## src/rtl/cop0_exc_ctrl.sv

```systemverilog
// cop0_exc_ctrl - exception/interrupt sequencer for coprocessor 0.
//
// Samples EX-stage exception flags, pending interrupts and cop0 status bits
// while idle. It selects one winning event and then runs a fixed sequence:
// FLUSH (kill the pipeline), COMMIT or RET (cop0 state update), and
// REDIRECT (load the new PC).
//
// Optional build macro: COP0_TIMER_INT_EN adds a count/compare timer whose
// pending flag is ORed into cop_ip[7]. That build also adds the ports
// cmp_wr, cmp_wdata and count_out.
//
// Ports:
//   clk, rst                    clock, synchronous active-high reset
//   ex_valid, ex_pc, ex_bd      EX instruction valid, its PC, delay-slot flag
//   ex_ri/ov/sys/brk/eret       EX exception / eret flags
//   hard_int, sw_ip             hardware lines (level) and software pending bits
//   status_im/ie/exl/erl/bev    cop0 STATUS fields
//   epc_in, error_epc_in        current cop0 EPC / ERROR_EPC
//   busy, flush                 sequence active / kill IF-ID-EX
//   cop_wr, cop_epc_wr          cop0 exception record strobe / EPC+BD update
//   cop_exc_code, cop_epc, cop_bd  values written to cop0
//   cop_ip                      CAUSE[15:8] pending bits
//   cop_clr_exl, cop_clr_erl    eret strobes
//   pc_redirect, redirect_pc    PC load strobe and target
module cop0_exc_ctrl #(
    parameter logic [31:0] EXCEPTION_ENTRY = 32'h8000_0180,
    parameter logic [31:0] BOOT_ENTRY      = 32'hBFC0_0380
) (
    input  logic        clk,
    input  logic        rst,
    input  logic        ex_valid,
    input  logic [31:0] ex_pc,
    input  logic        ex_bd,
    input  logic        ex_ri,
    input  logic        ex_ov,
    input  logic        ex_sys,
    input  logic        ex_brk,
    input  logic        ex_eret,
    input  logic [5:0]  hard_int,
    input  logic [1:0]  sw_ip,
    input  logic [7:0]  status_im,
    input  logic        status_ie,
    input  logic        status_exl,
    input  logic        status_erl,
    input  logic        status_bev,
    input  logic [31:0] epc_in,
    input  logic [31:0] error_epc_in,
`ifdef COP0_TIMER_INT_EN
    input  logic        cmp_wr,
    input  logic [31:0] cmp_wdata,
    output logic [31:0] count_out,
`endif
    output logic        busy,
    output logic        flush,
    output logic        cop_wr,
    output logic        cop_epc_wr,
    output logic [4:0]  cop_exc_code,
    output logic [31:0] cop_epc,
    output logic        cop_bd,
    output logic [7:0]  cop_ip,
    output logic        cop_clr_exl,
    output logic        cop_clr_erl,
    output logic        pc_redirect,
    output logic [31:0] redirect_pc
);

    typedef enum logic [2:0] {
        IDLE     = 3'd0,
        FLUSH    = 3'd1,
        COMMIT   = 3'd2,
        RET      = 3'd3,
        REDIRECT = 3'd4
    } state_t;

    state_t      state_r, state_s;
    logic [5:0]  hard_int_r;
    logic [4:0]  code_r;
    logic        eret_r;
    logic        bd_r;
    logic [31:0] epc_r;
    logic        epc_wr_r;
    logic [31:0] target_r;

    logic        ip7_s;
    logic        int_ok_s;
    logic        evt_s;
    logic        evt_eret_s;
    logic [4:0]  evt_code_s;
    logic        accept_s;

`ifdef COP0_TIMER_INT_EN
    logic        tick_r;
    logic [31:0] count_r;
    logic [31:0] compare_r;
    logic        pending_r;

    // Timer: count advances every second clock; compare match raises pending
    always_ff @(posedge clk) begin
        if (rst) begin
            tick_r    <= 1'b0;
            count_r   <= 32'd0;
            compare_r <= 32'd0;
            pending_r <= 1'b0;
        end else begin
            tick_r <= ~tick_r;
            if (tick_r) begin
                count_r <= count_r + 32'd1;
            end
            // A compare write both reloads and acknowledges the timer
            if (cmp_wr) begin
                compare_r <= cmp_wdata;
                pending_r <= 1'b0;
            end else if (count_r == compare_r) begin
                pending_r <= 1'b1;
            end
        end
    end

    assign count_out = count_r;
    assign ip7_s     = hard_int_r[5] | pending_r;
`else
    assign ip7_s     = hard_int_r[5];
`endif

    assign cop_ip   = {ip7_s, hard_int_r[4:0], sw_ip};
    assign int_ok_s = status_ie & ~status_exl & ~status_erl & (|(cop_ip & status_im));

    // Event priority: interrupt, RI, OV, SYS, BP, ERET; lower flags are dropped
    always_comb begin
        evt_s      = 1'b1;
        evt_eret_s = 1'b0;
        evt_code_s = 5'h00;
        if (int_ok_s) begin
            evt_code_s = 5'h00;
        end else if (ex_ri) begin
            evt_code_s = 5'h0A;
        end else if (ex_ov) begin
            evt_code_s = 5'h0C;
        end else if (ex_sys) begin
            evt_code_s = 5'h08;
        end else if (ex_brk) begin
            evt_code_s = 5'h09;
        end else if (ex_eret) begin
            evt_eret_s = 1'b1;
        end else begin
            evt_s = 1'b0;
        end
    end

    assign accept_s = (state_r == IDLE) & ex_valid & evt_s;

    // Next-state logic for the flush/update/redirect sequence
    always_comb begin
        state_s = state_r;
        case (state_r)
            IDLE:     state_s = accept_s ? FLUSH : IDLE;
            FLUSH:    state_s = eret_r ? RET : COMMIT;
            COMMIT:   state_s = REDIRECT;
            RET:      state_s = REDIRECT;
            REDIRECT: state_s = IDLE;
            default:  state_s = IDLE;
        endcase
    end

    // State register
    always_ff @(posedge clk) begin
        if (rst) begin
            state_r <= IDLE;
        end else begin
            state_r <= state_s;
        end
    end

    // Event latch, interrupt-line sync and redirect target capture
    always_ff @(posedge clk) begin
        if (rst) begin
            hard_int_r <= 6'd0;
            code_r     <= 5'd0;
            eret_r     <= 1'b0;
            bd_r       <= 1'b0;
            epc_r      <= 32'd0;
            epc_wr_r   <= 1'b0;
            target_r   <= 32'd0;
        end else begin
            hard_int_r <= hard_int;
            if (accept_s) begin
                code_r   <= evt_code_s;
                eret_r   <= evt_eret_s;
                bd_r     <= ex_bd;
                epc_r    <= ex_bd ? (ex_pc - 32'd4) : ex_pc;
                // A nested exception (EXL already set) must keep the old EPC
                epc_wr_r <= ~status_exl;
            end
            if (state_r == COMMIT) begin
                target_r <= status_bev ? BOOT_ENTRY : EXCEPTION_ENTRY;
            end else if (state_r == RET) begin
                target_r <= status_erl ? error_epc_in : epc_in;
            end else begin
                target_r <= target_r;
            end
        end
    end

    // Output decode from the state register and latched event
    always_comb begin
        busy         = 1'b0;
        flush        = 1'b0;
        cop_wr       = 1'b0;
        cop_epc_wr   = 1'b0;
        cop_exc_code = 5'd0;
        cop_epc      = 32'd0;
        cop_bd       = 1'b0;
        cop_clr_exl  = 1'b0;
        cop_clr_erl  = 1'b0;
        pc_redirect  = 1'b0;
        redirect_pc  = 32'd0;
        case (state_r)
            IDLE: begin
                busy = 1'b0;
            end
            FLUSH: begin
                busy  = 1'b1;
                flush = 1'b1;
            end
            COMMIT: begin
                busy         = 1'b1;
                cop_wr       = 1'b1;
                cop_epc_wr   = epc_wr_r;
                cop_exc_code = code_r;
                cop_epc      = epc_r;
                cop_bd       = bd_r;
            end
            RET: begin
                busy        = 1'b1;
                cop_clr_erl = status_erl;
                cop_clr_exl = ~status_erl;
            end
            REDIRECT: begin
                busy        = 1'b1;
                pc_redirect = 1'b1;
                redirect_pc = target_r;
            end
            default: begin
                busy = 1'b0;
            end
        endcase
    end

endmodule

```

## config.mk

```make
export PLATFORM = ihp-sg13g2
export DESIGN_NAME = cop0_exc_ctrl
export DESIGN_NICKNAME = d
export VERILOG_FILES = /design/src/rtl/cop0_exc_ctrl.sv
export SDC_FILE = /design/constraint.sdc
export NUM_CORES = 1
export LEC_CHECK = 0
export BUFFER_PORTS_ARGS = -buffer_cell sg13g2_buf_4
export CORE_MARGIN = 20
export CORE_UTILIZATION = 45
export DETAILED_ROUTE_END_ITERATION = 6
export PLACE_DENSITY = 0.75
export SLEW_MARGIN = 25
export SYNTH_ARGS = -nofsm -noshare
export SYNTH_HDL_FRONTEND = slang
export SYNTH_SLANG_ARGS = --single-unit
```

## constraint.sdc

```tcl
create_clock -name clk -period 1 [get_ports clk]
set_input_delay 0.05 -clock clk [delete_from_list [all_inputs] [get_ports clk]]
set_output_delay 0.05 -clock clk [all_outputs]
set_load 0.005 [all_outputs]
```

Word level (Yosys, flattened, before mapping)
Index checks and enable logic that the tools add are counted.

Bits in registers: 81. Word-level logic and storage cells: 61.

Bitwise gates (word level): 8. Reductions and logical operators: 5. Add/subtract/negate cells: 1. Muxes and demuxes: 35. Eq/ne operators: 4.

Operators with widths (number): $mux W32 (6); $sub A32 B3 Y32 const B (1); $mux W30 (1); $mux W1 (21); $mux W4 (5); $pmux W3 S3 (1); $and A8 B8 Y8 (1); $reduce_or A8 Y1 (1); $eq A3 B2 Y1 const B (2); $and A1 B1 Y1 (5); $mux W5 (1); $reduce_or A4 Y1 (1); $eq A3 B1 Y1 const B (1); $eq A3 B3 Y1 const B (1); $logic_not A3 Y1 (1); $not A1 Y1 (2); $reduce_bool A2 Y1 (1); $reduce_or A2 Y1 (1).

Depth between registers and ports, before layout
Gate-level depths: netlist (run 1).

Depth in word-level cells: 9. Gate-level depth with buffers: 9. Gate-level depth less buffers: 6.

Worst setup path before layout (run 1)
No wires, ideal clock.

Kind: reg-to-reg. From: register hard_int_r[5]. To: register epc_r[3]. Setup slack: -0.106 ns. Path buffers: 3. Arrival time: 0.977 ns. Clock period less this slack: 1.106 ns. Required time: 0.871 ns. Stages on the path, launching flop included: 10. Path through: dfrbpq_1 -> a22oi_1 -> nand4_1 -> nand3_1 -> buf_1 -> a21oi_1 -> buf_2 -> buf_2 -> and3_1 -> nor3_1.

Longest elaborated chain between the ends: 5.

RTL lines: start, declared (RTL line 76) `logic [5:0] hard_int_r;`; start signal, assigned (RTL line 185) `hard_int_r <= hard_int;`; $and A8 B8 Y8 (RTL line 126) `assign int_ok_s = status_ie & ~status_exl & ~status_erl & (|(cop_ip & status_im));`; $reduce_or A8 Y1 (RTL line 126); $and A1 B1 Y1 (RTL line 126); $mux W1 (RTL line 133) `if (int_ok_s) begin`; $and A1 B1 Y1 (RTL line 150) `assign accept_s = (state_r == IDLE) & ex_valid & evt_s;`; end signal, assigned (RTL line 190) `epc_r <= ex_bd ? (ex_pc - 32'd4) : ex_pc;`; end, declared (RTL line 80) `logic [31:0] epc_r;`.

No other way between the ends. A chain may end at the register's enable or synchronous reset.

Worst setup path in the final report (run 1)
From: register state_r[2]. To: output cop_exc_code[1].

Longest elaborated chain between the ends: 2.

RTL lines: start, declared (RTL line 75) `state_t state_r, state_s;`; start signal, assigned (RTL line 170) `state_r <= state_s;`; $eq A3 B2 Y1 (RTL line 217) `case (state_r)`; $mux W5 (RTL line 217); end, declared (RTL line 57) `output logic [4:0] cop_exc_code,`.

No other way between the ends.

==> flow_summary.ini, run 1 <==
[placement]
place_hpwl_mm = 19.8
gp_congestion = 0.583
dpl_cell_area_sq_um = 12700
place_worst_setup_slack_ns = -0.405
port_buffers = 208
place_inst = 920

[setup_path]
cp_cell_sequence = buf_8 > nand2b_1 > nor2_2 > buf_8 > buf_2 > and2_1 > buf_4
critPathTopFamily = buffers and inverters
worst-setup-path-type = reg -> out
cpMostUsedCell = buf_8
arrival_ns = 1.22
worst-path-max-fanout = 6
path_buf_inv = 4
cp_slowest_cell = dfrbpq_2
required_ns = 0.95
crit_path_max_incr_delay_ns = 0.19
cp-start-kind = register
end_kind = output port

[outcome]
status = finished with violations
violations = max-fanout violations, negative setup slack

[synthesis]
syn_area_sq_um = 8400
synth-main-ff-cell = dfrbpq_1
synth_common_cells = dfrbpq_1 (80), and2_1 (75), nor2_1 (55)
syn_area_per_cell_sq_um = 15.4
yosysMostFrequentCell = dfrbpq_1
netlist.area_leader.share_pct = 46.6
synth_cell_types = 33
synth_top_area_cell = dfrbpq_1
yosys_warnings = 1
synthTopCellsByArea = dfrbpq_1 (47%), and2_1 (8.1%), nor2_1 (4.8%)
synth_cells = 546
ys_ff_latch = 80
ys_seq_area_share_pct = 46.6

[timing]
rsz0062_at_grt = true
clock.fmax_ghz = 0.789
worst_slew_pin_slew_ns = 0.266
drv_fanout = 1
slew_headroom_pct = 89.4
fin_crit_ns = 1.27
maxSlewViolCount = 0
fin_crit_sh_pct = 127
setup_ws_ns = -0.267
hold_viol = 0
fin_skew_ns = 0.00318
setup_viol = 128
hold_ws_ns = 0.0149

[cells_and_area]
stdcell_area_sq_um = 15000
diodes = 0
nets = 1119
synthToLayoutAreaGrowth_pct = 78.5
finalNonFillerCells = 992
final_layout_size_suffix_gt1_share_pct = 35.6

[drt]
ant_nets = 0
drcViolationCount = 0
drtIter0Drc = 279
drt_first_pass_iters = 4
via_per_inst = 5.34
wire_per_inst_um = 26.2
routed_wl_mm = 25.9
vias = 5300

[pwr]
peakVddDrop_mv = 43.0
p_per_area_nw_per_um2 = 538
p_leak_nw = 359
p_total_w = 0.00808

[clock_tree]
cts_buffer_depth = 2
clk_pin_slew_ns = 0.03
numCtsBuffers = 17
clock_latency_ns = 0.33
cts_tree = done
cts.sinks = 80
htree_levels = 4
cts-root-buf = buf_4

[floorplanning]
tapCellCount = 0
start_util_pct = 46.6
core_sq_um = 18000
die_y_um = 177
io-pin-count = 210
fp.dieW_um = 177
rows = 35
dieArea_sq_um = 31200

[grt]
grt_use_total_pct = 10.7
overflow = 0
grt_max_degree = 17
antenna_found_initial = 0
grt_pass1_vias = 5498
grt_pass1_wl_mm = 37.9

[worst_hold_path]
min-delay-path-class = in -> reg

[flow_run]
max_cap_violations = 0
registers in the layout (all words and copies together), names as in the netlist:
name	cells
epc_wr_r	1
epc_r	32
target_r	32
hard_int_r	6
state_r	3
eret_r	1
bd_r	1
code_r	4
metal layers:
layer,GRT usage [%],wire (um),part of all wire [%],vias to the layer above
Metal4,0,966,3.7,0
Metal3,14.7,9770,38,155
Metal5,0,0,0,-
Metal1,-,-,-,2728
Metal2,30.1,15200,59,2417
per-stage QoR:
stage | util [%] | TNS [ns]
after floorplan | - | -1.76
after global placement | 70.6 | -6.18
after detailed placement | 70.6 | -9.83
after CTS | 81.0 | -22.59
after global routing | 83.2 | -35.98
final | 83.2 | -23.96
where the power goes:
group,switching (W),internal (W)
clock,0.000836,0.00121
sequential,0.0000679,0.00454
combinational,0.000564,0.000858
total,0.00147,0.00661
layout by cell type (no fill, tap or decap), types with 14 or more instances in the layout:
master         netlist  final
dlygate4sd3_1        0     39
mux2_1              20     20
buf_8                4     56
buf_1               34     95
nand2_1             38     26
tiehi                1     80
a22oi_1             26     26
nand2b_1            17     17
o21ai_1             29     29
nor2_2               0     14
buf_4                2    197
nand3_1             18     18
buf_2                5     14
dfrbpq_1            80     78
a21oi_1             44     27
nor2b_1             16     16
a21oi_2              0     17
nor2_1              55     41
and2_1              75     62
final cells by class:
class	instances	area, sq um
tie	81	588
timing repair buffer	395	5740
clock buffer	17	392
multi-input combinational	412	4320
fill	651	3040
sequential	80	3920
inverter	7	39.9
repair_timing:
action,in CTS,in global routing
hold buffers,33,6
pin swaps,32,20
gates resized for setup,115,52
endpoints found under the setup margin,138,148
setup buffers,18,4
hold endpoints to repair,26,4
kinds of logic after synthesis:
kind of cell,share of synthesized area (%)
simple gates,27.8
compound gates,12.1
flops,46.6
buf+inv,5.40
xor+xnor,3.63
mux,4.32
other cells,0.173
worst register-to-register path, delay by kind of cell, from the launching register on:
| family | cells | stage delay, ns |
|---|---|---|
| AND/OR/NAND/NOR | 2 | 0.34 |
| AO/OA/AOI/OAI | 3 | 0.27 |
| flip-flops | 1 | 0.18 |
| buffers and inverters | 3 | 0.30 |
worst paths after layout:
kind / slack (ns) / end / startpoint / depth (start not counted)
worst min register to register: 0.30 / target_r[27]$_SDFFE_PP0P_ / target_r[27]$_SDFFE_PP0P_ / 2
worst max register to register: -0.22 / epc_r[5]$_SDFFE_PP0P_ / state_r[1]$_SDFF_PP0_ / 8
worst max-delay path: -0.27 / cop_exc_code[1] / state_r[2]$_SDFF_PP0_ / 7
worst min-delay path: 0.01 / epc_r[18]$_SDFFE_PP0P_ / ex_pc[18] / 4
Power figures use the tool's default switching activity.
==> inputs of run 2 (changes only) <==
--- a/config.mk
+++ b/config.mk
@@ -9,6 +9,7 @@
 export CORE_MARGIN = 20
 export CORE_UTILIZATION = 45
 export DETAILED_ROUTE_END_ITERATION = 6
+export MAX_ROUTING_LAYER = Metal4
 export PLACE_DENSITY = 0.75
 export SLEW_MARGIN = 25
 export SYNTH_ARGS = -nofsm -noshare
==> run 2 against run 1 <==
Against the previous run:
- the flow still finishes with violations (max-fanout violations, negative setup slack)
- final area decreased by 0.13%
- worst hold slack about the same
- largest cell class unchanged
- fmax decreased by 0.18%
- die area unchanged
- core utilization decreased by 0.11 points
- critical path depth unchanged
- setup slack got worse by 0.0023 ns
- register-to-register slack about the same
- clock skew about the same
- clock power about the same
- sequential power about the same
- non-clock buffer count unchanged
- largest power group unchanged
==> flow_summary.ini, run 2 (synthesis results as in run 1) <==
[floorplanning]
rows = 35
dieArea_sq_um = 31200
die_y_um = 177
io-pin-count = 210
start_util_pct = 46.6
fp.dieW_um = 177
tapCellCount = 0
core_sq_um = 18000

[setup_path]
end_kind = output port
cp_slowest_cell = dfrbpq_1
worst-setup-path-type = reg -> out
cpMostUsedCell = buf_2
arrival_ns = 1.22
crit_path_max_incr_delay_ns = 0.19
required_ns = 0.95
cp-start-kind = register
cp_cell_sequence = buf_2 > nand2b_1 > nor2_2 > buf_8 > buf_2 > and2_1 > buf_4
worst-path-max-fanout = 6
critPathTopFamily = buffers and inverters
path_buf_inv = 4

[cells_and_area]
nets = 1119
finalNonFillerCells = 992
fin_util_pct = 83.1
final_layout_size_suffix_gt1_share_pct = 35.7
regArea_sq_um = 3920
layout.cells.most_common = buf_4
synthToLayoutAreaGrowth_pct = 78.2
final_cell_mix = buf_4 (197), buf_1 (95), tiehi (80), dfrbpq_1 (78), and2_1 (62)
diodes = 0
multi_input_area_sq_um = 4320
reg.largest.list = epc_r: 32 flops, target_r: 32 flops, hard_int_r: 6 flops
fillers = 656

[grt]
grt_use_total_pct = 14.9
use_metal4_pct = 0
use_metal2_pct = 30.1
grtUsagemetal3_pct = 14.6
grt_pass1_vias = 5519
overflow = 0
grt_pass1_wl_mm = 38.0
grt_max_degree = 17
antenna_found_initial = 0
busiest_layer = Metal2

[clock_tree]
cts.sinks = 80
htree_levels = 4
cts-root-buf = buf_4
clk_pin_slew_ns = 0.03
numCtsBuffers = 17
clock_latency_ns = 0.33
cts_tree = done
cts_buffer_depth = 2

[timing]
clock.fmax_ghz = 0.788
setup_ws_ns = -0.270
maxSlewViolCount = 0
fin_crit_sh_pct = 127
drv_fanout = 1
worst_slew_pin_slew_ns = 0.302
hold_ws_ns = 0.0147
hold_viol = 0
slew_headroom_pct = 88.0
fin_crit_ns = 1.27
rsz0062_at_grt = true
fin_skew_ns = 0.00334
setup_viol = 131

[outcome]
status = finished with violations
violations = max-fanout violations, negative setup slack

[placement]
gp_congestion = 0.729
port_buffers = 208
place_hpwl_mm = 19.8
place_inst = 920
place_worst_setup_slack_ns = -0.405

[drt]
via_per_inst = 5.33
drt_first_pass_iters = 5
ant_nets = 0
drtIter0Drc = 296
routed_wl_mm = 25.9
vias = 5287
drcViolationCount = 0
wire_per_inst_um = 26.1

[worst_hold_path]
min-delay-path-class = in -> reg

[pwr]
p_total_w = 0.00806
peakVddDrop_mv = 42.8
p_per_area_nw_per_um2 = 538
p_leak_nw = 359

[flow_run]
max_cap_violations = 0
-- run 2: routing by layer --
| metal | routed length, um | part of all wire (%) |
|---|---|---|
| Metal2 | 15300 | 59 |
| Metal3 | 9760 | 38 |
| Metal4 | 842 | 3.3 |
| Metal5 | 0 | 0 |
-- run 2: power by group --
part           internal (W)  switching, W
clock network       0.00120      0.000833
registers           0.00454     0.0000679
logic              0.000850      0.000562
-- run 2: final timing paths --
kind / from / to / slack, ns / depth (start not counted)
max: state_r[1]$_SDFF_PP0_ / cop_exc_code[1] / -0.27 / 7
max reg2reg: state_r[1]$_SDFF_PP0_ / epc_r[5]$_SDFFE_PP0P_ / -0.22 / 8
min: ex_pc[18] / epc_r[18]$_SDFFE_PP0P_ / 0.01 / 4
min reg2reg: target_r[27]$_SDFFE_PP0P_ / target_r[27]$_SDFFE_PP0P_ / 0.30 / 2
-- run 2: worst reg2reg max path, delay by kind of cell (launching register included) --
| kind | cells | stage delay [ns] |
|---|---|---|
| AND/OR/NAND/NOR | 2 | 0.32 |
| buffers and inverters | 3 | 0.31 |
| AO/OA/AOI/OAI | 3 | 0.28 |
| flip-flops | 1 | 0.18 |
-- run 2: area by class of cell --
| type | instances | area share [%] |
|---|---|---|
| clock buffer | 17 | 2.62 |
| inverter | 7 | 0.266 |
| multi-input combinational | 412 | 28.8 |
| sequential | 80 | 26.2 |
| tie | 81 | 3.92 |
| timing repair buffer | 395 | 38.2 |
-- run 2: per-stage QoR --
| stage | cell area (sq um) | setup TNS (ns) |
|---|---|---|
| detailed placement | 12700 | -9.83 |
| global route | 15000 | -36.29 |
| global placement | 12700 | -6.18 |
| floorplan | 9080 | -1.76 |
| CTS | 14600 | -22.59 |
| finish | 15000 | -23.68 |
-- run 2: timing repair --
item / 4_1_cts / 5_1_grt
gates resized for setup: 115 / 52
hold buffers: 33 / 6
endpoints found under the setup margin: 138 / 148
setup buffers: 18 / 4
endpoints found under the hold margin: 26 / 4
pin swaps: 32 / 19
==> inputs of run 3 (changes only) <==
--- a/config.mk
+++ b/config.mk
@@ -9,6 +9,7 @@
 export CORE_MARGIN = 20
 export CORE_UTILIZATION = 45
 export DETAILED_ROUTE_END_ITERATION = 6
+export GPL_TIMING_DRIVEN = 0
 export MAX_ROUTING_LAYER = Metal4
 export PLACE_DENSITY = 0.75
 export SLEW_MARGIN = 25
==> run 3 against run 2 <==
Against the previous run:
- the flow still finishes with violations (max-fanout violations, negative setup slack)
- setup slack got worse by 0.16 ns
- critical path depth increased by 3
- wire length increased by 31%
- core utilization increased by 6.2 points
- total power increased by 5.4%
- final area increased by 7.5%
- non-clock buffer count increased by 1
- clock power increased by 4%
- die area unchanged
- fmax decreased by 11%
- critical path type is now in -> reg
- critical endpoint is now epc_r[29]$_SDFFE_PP0P_
- largest cell class unchanged
==> flow_summary.ini, run 3 (synthesis results as in run 1) <==
[setup_path]
cp-start-kind = primary input
cp_cell_sequence = buf_4 > dlygate4sd3_1 > nor4_1 > nor2b_1 > a21oi_2 > buf_8 > buf_16 > buf_16 > o21ai_1 > a21oi_1
worst-path-max-fanout = 5
cpMostUsedCell = buf_16
r2r_slack_ns = -0.39
crit_path_max_incr_delay_ns = 0.39
r2r_start = hard_int_r[1]$_SDFF_PP0_
arrival_ns = 1.63
path_buf_inv = 5
worst-setup-path-type = in -> reg
critPathTopFamily = buffers and inverters
crit_start = ex_sys
cp_slowest_cell = dlygate4sd3_1
crit_cells = 10
endpoint = epc_r[29]$_SDFFE_PP0P_
r2r-end = epc_r[30]$_SDFFE_PP0P_
required_ns = 1.20
end_kind = register
reg2reg_depth = 10

[grt]
antenna_found_initial = 0
grt_pass1_vias = 5570
grt_use_total_pct = 16.9
overflow = 0
grt_pass1_wl_mm = 42.0
grt_max_degree = 17

[drt]
via_per_inst = 6.10
vias = 6062
wire_per_inst_um = 34.3
highest_layer = Metal4
drtIter0Drc = 483
route.metal4.wl_mm = 2.76
routed_wl_mm = 34.0
ant_nets = 0
route.metal3.wl_mm = 12.4
wl_metal2_mm = 18.9
drt_first_pass_iters = 5
drcViolationCount = 0

[cells_and_area]
final_layout_size_suffix_gt1_share_pct = 39.3
layout.cells.most_common = buf_4
synthToLayoutAreaGrowth_pct = 91.6
diodes = 0
final_cell_mix = buf_4 (185), tiehi (80), dfrbpq_1 (72), buf_8 (69), dlygate4sd3_1 (67)
reg.largest.list = epc_r: 32 flops, target_r: 32 flops, hard_int_r: 6 flops
nets = 1120
finalNonFillerCells = 993

[clock_tree]
cts.sinks = 80
cts_buffer_depth = 2
htree_levels = 4
clock_latency_ns = 0.34
clk_pin_slew_ns = 0.03
cts-root-buf = buf_4
cts_tree = done
numCtsBuffers = 17

[outcome]
status = finished with violations
violations = max-fanout violations, negative setup slack

[pwr]
intPower_w = 0.00682
switching_share_pct = 19.8
peakVddDrop_mv = 12.6
clockPowerShare_pct = 24.9
p_leak_nw = 349
power_switching_w = 0.00168
p_per_area_nw_per_um2 = 528
combinationalPowerShare_pct = 20.7
p_total_w = 0.00850
p_seq_share_pct = 54.4

[floorplanning]
dieArea_sq_um = 31200
rows = 35
tapCellCount = 0
io-pin-count = 210
core_sq_um = 18000
fp.dieW_um = 177
start_util_pct = 46.6
die_y_um = 177

[timing]
setup_ws_ns = -0.430
clock.fmax_ghz = 0.699
drv_fanout = 1
hold_viol = 0
slew_headroom_pct = 84.4
fin_crit_ns = 1.43
setup_viol = 129
fin_skew_ns = 0.00709
worst_slew_pin_slew_ns = 0.391
fin_crit_sh_pct = 143
maxSlewViolCount = 0
rsz0062_at_grt = true

[placement]
gp_congestion = 0.735
place_inst = 867
place_hpwl_mm = 20.8
port_buffers = 207

[flow_run]
max_cap_violations = 0

[worst_hold_path]
min-delay-path-class = in -> reg
run 3: cell types whose count changed in the layout (fill, tap and decap cells not counted), sizes merged:
| cell | delta |
|---|---|
| buf | -27 |
| dlygate4sd3 | +28 |
run 3: how the worst min path moves through the flow:
stage	start	to	slack, ns	depth (start not counted)
6_report	ex_pc[9]	epc_r[9]$_SDFFE_PP0P_	0.007	5
2_1_floorplan	hard_int[0]	hard_int_r[0]$_SDFF_PP0_	0.14	1
4_1_cts	ex_ri	eret_r$_SDFFE_PP0P_	-0.002	4
3_5_place_dp	hard_int[3]	hard_int_r[3]$_SDFF_PP0_	0.20	2
5_1_grt	epc_in[10]	target_r[10]$_SDFFE_PP0P_	0.008	4
3_3_place_gp	hard_int[4]	hard_int_r[4]$_SDFF_PP0_	0.20	2
run 3: repair_timing:
item | in CTS | in global routing
setup buffers | 33 | 22
hold buffers | 52 | 15
gates resized for setup | 159 | 116
endpoints found under the setup margin | 144 | 148
hold endpoints to repair | 45 | 8
pin swaps | 30 | 30
run 3: stage by stage:
stage	util, %	hold slack [ns]	worst slack (ns)	setup TNS, ns	cell area (sq um)
floorplan	-	0.140	-0.0778	-1.76	9080
global route	89.3	0.00842	-0.468	-42.31	16100
global placement	67.0	0.204	-0.381	-18.95	12100
CTS	83.2	-0.00193	-0.350	-33.08	15000
finish	89.3	0.00708	-0.430	-34.44	16100
detailed placement	68.4	0.204	-0.588	-39.17	12300
run 3: layer usage:
| layer | vias up | GRT usage (%) |
|---|---|---|
| Metal1 | 2739 | - |
| Metal2 | 2945 | 33.3 |
| Metal3 | 378 | 16.9 |
| Metal4 | 0 | 0.484 |
| Metal5 | - | - |
run 3: worst min-delay path, stage by stage:
cell      delay, ns
buf_4          0.07
o21ai_1        0.04
nand2b_1       0.06
nor2_2         0.06
nor3_2         0.03
run 3: final cells by class:
cell class              count  area [sq um]
multi-input cells         412          4360
flip-flops and latches     80          3930
clock buffers              17           392
tie cells                  81           588
inverters                   7          54.4
repair buffers            360          6090
fillers                   463          1930
plain buffers              36           686
run 3: power by group through the flow:
stage	logic (W)	registers (W)	clock network (W)
2_1_floorplan	0.000497	0.00463	0
3_3_place_gp	0.000949	0.00464	0
3_5_place_dp	0.00101	0.00465	0
4_1_cts	0.00151	0.00461	0.00207
5_1_grt	0.00184	0.00463	0.00226
6_report	0.00176	0.00463	0.00212
